## config.mk

```make
export PLATFORM = asap7
export DESIGN_NAME = pipelined_instruction_memory
export DESIGN_NICKNAME = d
export VERILOG_FILES = /design/src/rtl/pipelined_instruction_memory.sv
export SDC_FILE = /design/constraint.sdc
export NUM_CORES = 2
export LEC_CHECK = 0
export BUFFER_PORTS_ARGS = -buffer_cell BUFx2_ASAP7_75t_R
export CAP_MARGIN = 10
export CORE_MARGIN = 1
export CORE_UTILIZATION = 54
export CORNER = TC
export CTS_CLUSTER_DIAMETER = 8
export CTS_CLUSTER_SIZE = 12
export DETAILED_ROUTE_END_ITERATION = 6
export GPL_ROUTABILITY_DRIVEN = 0
export PLACE_DENSITY = 0.72
export SYNTH_ARGS = -nofsm -noshare
export SYNTH_HDL_FRONTEND = slang
export SYNTH_SLANG_ARGS = --single-unit
```

## constraint.sdc

```tcl
# times in ps, capacitances in fF
create_clock -name clk -period 600 [get_ports clk]
set_input_delay 30 -clock clk [delete_from_list [all_inputs] [get_ports clk]]
set_output_delay 30 -clock clk [all_outputs]
set_load 10 [all_outputs]
```

## src/rtl/pipelined_instruction_memory.sv

```systemverilog
// Word-addressed instruction store between the fetch stage and the IF/ID register.
// After reset the block is in LOAD mode, where a boot loader fills the array and
// reads are suppressed. LoadDone switches it to RUN mode. In RUN mode the array is
// write-protected and serves one registered fetch per cycle, with stall and flush
// control on the output register.
module pipelined_instruction_memory #(
  parameter int                    DATA_WIDTH = 32,
  parameter int                    DEPTH      = 128,
  parameter int                    ADDR_WIDTH = 32,
  parameter logic [DATA_WIDTH-1:0] NOP_WORD   = 32'h00000000
) (
  input  logic                    clk,
  input  logic                    reset,
  input  logic [ADDR_WIDTH-1:0]   address,
  input  logic                    read_en,
  input  logic                    stall,
  input  logic                    flush,
  input  logic                    load_en,
  input  logic [ADDR_WIDTH-1:0]   load_addr,
  input  logic [DATA_WIDTH-1:0]   load_data,
  input  logic                    load_done,
  output logic [DATA_WIDTH-1:0]   instruction,
  output logic                    valid,
  output logic [1:0]              fault,
  output logic                    running,
  output logic [$clog2(DEPTH):0]  load_count,
  output logic                    load_err
);

  localparam int IDX_W = $clog2(DEPTH);
  localparam int CNT_W = IDX_W + 1;
  // One past the last valid byte address; anything at or above it is out of range.
  localparam logic [ADDR_WIDTH:0] MEM_BYTES = (ADDR_WIDTH + 1)'(DEPTH) << 2;
  localparam logic [CNT_W-1:0]    CNT_MAX   = CNT_W'(DEPTH);

  typedef enum logic {
    ST_LOAD = 1'b0,
    ST_RUN  = 1'b1
  } state_t;

  state_t state_reg;

  // Storage starts out as all bubbles; reset deliberately leaves it untouched so
  // a program survives a reset.
  logic [DATA_WIDTH-1:0] mem [DEPTH] = '{default: NOP_WORD};

  logic [DATA_WIDTH-1:0] instruction_reg;
  logic                  valid_reg;
  logic [1:0]            fault_reg;
  logic [CNT_W-1:0]      load_count_reg;
  logic                  load_err_reg;

  // Address decode for the fetch and loader ports. Byte-offset bits never index.
  logic [IDX_W-1:0] fetch_idx;
  logic             fetch_oor;
  logic             fetch_mis;
  logic [IDX_W-1:0] load_idx;
  logic             load_oor;
  logic             load_mis;
  logic             load_write;
  logic             load_reject;
  logic             run_mode;

  always_comb begin
    fetch_idx   = address[IDX_W+1:2];
    fetch_oor   = ({1'b0, address} >= MEM_BYTES);
    fetch_mis   = |address[1:0];
    load_idx    = load_addr[IDX_W+1:2];
    load_oor    = ({1'b0, load_addr} >= MEM_BYTES);
    load_mis    = |load_addr[1:0];
    run_mode    = (state_reg == ST_RUN);
    // A loader write lands only in LOAD mode at an aligned, in-range word.
    load_write  = !reset && load_en && !run_mode && !load_mis && !load_oor;
    // Everything else the loader attempts is refused and flagged.
    load_reject = load_en && (run_mode || load_mis || load_oor);
  end

  // Array write port, used only by the boot loader.
  always_ff @(posedge clk) begin
    if (load_write) begin
      mem[load_idx] <= load_data;
    end
  end

  // Registered read port: flush beats stall, stall holds, out-of-range reads a bubble.
  always_ff @(posedge clk) begin
    if (reset) begin
      instruction_reg <= NOP_WORD;
    end else if (!run_mode || flush) begin
      instruction_reg <= NOP_WORD;
    end else if (stall) begin
      instruction_reg <= instruction_reg;
    end else if (read_en && !fetch_oor) begin
      instruction_reg <= mem[fetch_idx];
    end else begin
      instruction_reg <= NOP_WORD;
    end
  end

  // Valid and fault qualifiers follow the same priority as the data register.
  always_ff @(posedge clk) begin
    if (reset || !run_mode || flush) begin
      valid_reg <= 1'b0;
      fault_reg <= 2'b00;
    end else if (stall) begin
      valid_reg <= valid_reg;
      fault_reg <= fault_reg;
    end else if (read_en) begin
      valid_reg <= 1'b1;
      fault_reg <= {fetch_oor, fetch_mis};
    end else begin
      valid_reg <= 1'b0;
      fault_reg <= 2'b00;
    end
  end

  // Mode FSM: LoadDone moves LOAD to RUN; only reset returns to LOAD.
  always_ff @(posedge clk) begin
    if (reset) begin
      state_reg <= ST_LOAD;
    end else begin
      case (state_reg)
        ST_LOAD: if (load_done) state_reg <= ST_RUN;
        ST_RUN:  state_reg <= ST_RUN;
        default: state_reg <= ST_LOAD;
      endcase
    end
  end

  // Loader bookkeeping: saturating accepted-write count and sticky rejection flag.
  always_ff @(posedge clk) begin
    if (reset) begin
      load_count_reg <= '0;
      load_err_reg   <= 1'b0;
    end else begin
      if (load_write && (load_count_reg != CNT_MAX)) begin
        load_count_reg <= load_count_reg + 1'b1;
      end
      if (load_reject) begin
        load_err_reg <= 1'b1;
      end
    end
  end

  assign instruction = instruction_reg;
  assign valid       = valid_reg;
  assign fault       = fault_reg;
  assign running     = (state_reg == ST_RUN);
  assign load_count  = load_count_reg;
  assign load_err    = load_err_reg;

endmodule

```

==> results by group <==
Outcome
  – Status: finished with violations
  – Failing checks: max-slew violations

STA
  – Max Fclk: 1920 MHz
  – Setup violators final: 0
  – Setup tns final: 0 ps
  – RSZ-0062 raised after global routing: false
  – Slew headroom: -1.42%
  – Fin Clk Skew: 25.6 ps
  – Max Slew Vio Count: 6
  – Tcrit/Tclk final: 86.9%
  – Worst-Margin Slew: 325 ps
  – Final worst path period need: 522 ps
  – Hold_ws: 31.6 ps
  – Final Hold Viols: 0

Worst setup path
  – Cells on worst reg2reg path: 9
  – Crit path capture type: flip-flop
  – Critical Path RT: 719 ps
  – Startpoint types: flip-flop
  – Critical path class: reg -> reg
  – WP data arrival: about 640 ps
  – Crit-path max FO: 46

Finish
  – Antenna diode instance count: 0
  – Layout area overhead: 5.34%
  – Largest register FFs: 4096
  – Final instance area: 2960 µm²
  – Util after Layout: 57.2%
  – Share of cells above drive strength 1: 40.5%
  – Nets@finish: 20.6k

Power and ir drop
  – Sw frac: 21.2%
  – Clock Power Share: between 50% and 60%
  – Comb pwr share: between 6 and 7%
  – Flop pwr share: 42.5%
  – Worst vdd ir: 3.78 mV
  – Leakage power: 3150 nW
  – P per Cell Area: about 6500 nW/µm²
  – Internal power: around 15 mW
  – Psw: 4.09 mW

Yosys
  – Simple-Gate Fraction of Synth Area: 19.0%
  – Ys async rst share: 0%
  – Avg Cell Area, Syn: 0.132 µm²
  – Post-synthesis compound-gate area fraction: 30.7%
  – Area leader, netlist: DFFHQNx1
  – Main synth FF type: DFFHQNx1
  – Register bit total from synthesis: 4141
  – Largest family of logic cells by synthesized area: compound AO/OA/AOI/OAI gates
  – Synthesized area: approximately 2800 µm²
  – Synth Instances: 21.2k
  – Top-count cell post-synth: NAND2x1
  – Post-synth top cells: NAND2x1 (4546), OA21x2 (4142), DFFHQNx1 (4141), BUFx2 (2040), AO21x1 (1456)
  – Synth top area share: 43.0%
  – Synth Net Count: 21.3k
  – Synthesis warning total: 1
  – Synth cell types: 42
  – Adder-cell share of the synthesized area: 0%
  – Top post-synthesis cells by area: DFFHQNx1 (43%), OA21x2 (15%), NAND2x1 (14%)
  – Register area share after synthesis: 43.0%
  – Xor/xnor share of the synthesized area: 0.0171%

Drt
  – DRT iter0 DRCs: around 4.6k
  – Vias per cell: 9.35
  – DR pass1 iterations: 6
  – Top sig layer: M7
  – WL M3: 36700 µm
  – Via count: 200k
  – Routed WL per cell: 3.65 µm
  – Routed length on M4: 12700 µm
  – # DRC: 0
  – Drt total wl: 78000 µm
  – Antenna viol nets, final: 0
  – M2 WL: roughly 26000 µm

Place
  – Port bufs: 147
  – HPWL after DPL: 46900 µm
  – Post-DP Area: 2760 µm²

Die
  – Die H: 74.1 µm
  – Initial Util: roughly 54%
  – Cell Rows: roughly 270
  – I/O pin total: 148
  – Die Footprint: 5490 µm²
  – Core Area: slightly above 5000 µm²
  – Die outline width: 74.1 µm

Clocking
  – Skew-Pair Late Insertion Delay: 148 ps
  – H-Tree Depth: 5
  – CTS tree: done
  – Hold_buf cts: 244
  – CTS Buffer Depth: 4
  – Setup Buffers After CTS: 0
  – Total CTS buffers: 390
  – TritonCTS sink count: 4141
  – Clk root buf: BUFx16f
  – Clock Pin Slew Worst Setup and Hold Paths: between 10 and 15 ps

Job
  – Max cap viols: 0

Hold path
  – HP Class: in -> reg
  – Hold Crit Depth: 6

GRT
  – Remaining Overflow, GRT: 0
  – Vias in the first global route: roughly 170k
  – GRT Util Overall: approximately 16%
  – Pin count of the biggest net entering global routing: 106
  – First-pass GRT wire length: 110000 µm
worst paths after layout:
| check | startpoint | endpoint | slack, ps |
|---|---|---|---|
| worst min register to register | mem[81][19] | mem[81][19] | 65 |
| worst min-delay path | load_data[20] | mem[19][20] | 32 |
| worst max register to register | running | mem[50][12] | 78 |
| worst max-delay path | running | mem[50][12] | 78 |
routing by layer:
layer	track usage, %	vias to the layer above
M7	0.0487	-
M6	0.192	6
M5	3.03	42
M4	6.49	1417
M3	32.4	15100
M2	37.4	113000
M1	-	70400
layout make-up:
type / instances / area (µm²)
Clock buffer: 426 / 174
Clock inverter: 23 / 6.90
Fill cell: 25300 / 2220
Inverter: 955 / 42.0
Multi-Input combinational cell: 13900 / 1390
Sequential cell: 4141 / 1210
Tap cell: 800 / 23.3
Timing Repair Buffer: 1091 / 110
power groups by stage:
| stage | clock network (mW) | logic (mW) | registers [mW] |
|---|---|---|---|
| floorplan | 0 | 0.851 | 8.43 |
| global placement | 0 | 1.14 | 8.43 |
| detailed placement | 0 | 1.14 | 8.43 |
| CTS | 9.88 | 1.17 | 8.22 |
| global route | 10.1 | 1.22 | 8.21 |
| finish | 9.90 | 1.20 | 8.22 |
logic make-up after synthesis:
kind of cell / count (synthesis)
DFF: 4141
and+or+nand+nor: 5994
AOI/OAI and AO/OA: 7934
buffers and inverters: 3159
xor gates and xnor gates: 3
per-stage QoR:
step / power, mW / setup WS, ps / instances
finish: 19.3 / 78.4 / 21400
CTS: 19.3 / 96.9 / 21400
detailed placement: 9.57 / 73.9 / 20700
floorplan: 9.28 / 196 / 21200
global route: 19.6 / 72.8 / 21400
global placement: 9.57 / 85.0 / 20700
critical path, stage by stage (launching register included):
cell and delay [ps]:
DFFHQNx1 51, INVx1 18, OR5x1 56, OR5x2 86, NOR2x2 59, BUFx6f 41, NAND2x2 15, BUFx6f 33
NAND2x1 31, OA21x2 26
layout by cell type (no fill, tap or decap), types with 369 or more instances in the layout:
cell / instances
NAND2x1: 4546
OA21x2: 4142
DFFHQNx1: 4141
AO21x1: 1456
OA211x2: 1240
INVx1: 950
OR2x2: 622
BUFx3: 431
AND2x2: 390
BUFx2: 370
BUFx24: 369
Note: power is estimated with default switching activity, not from simulation.
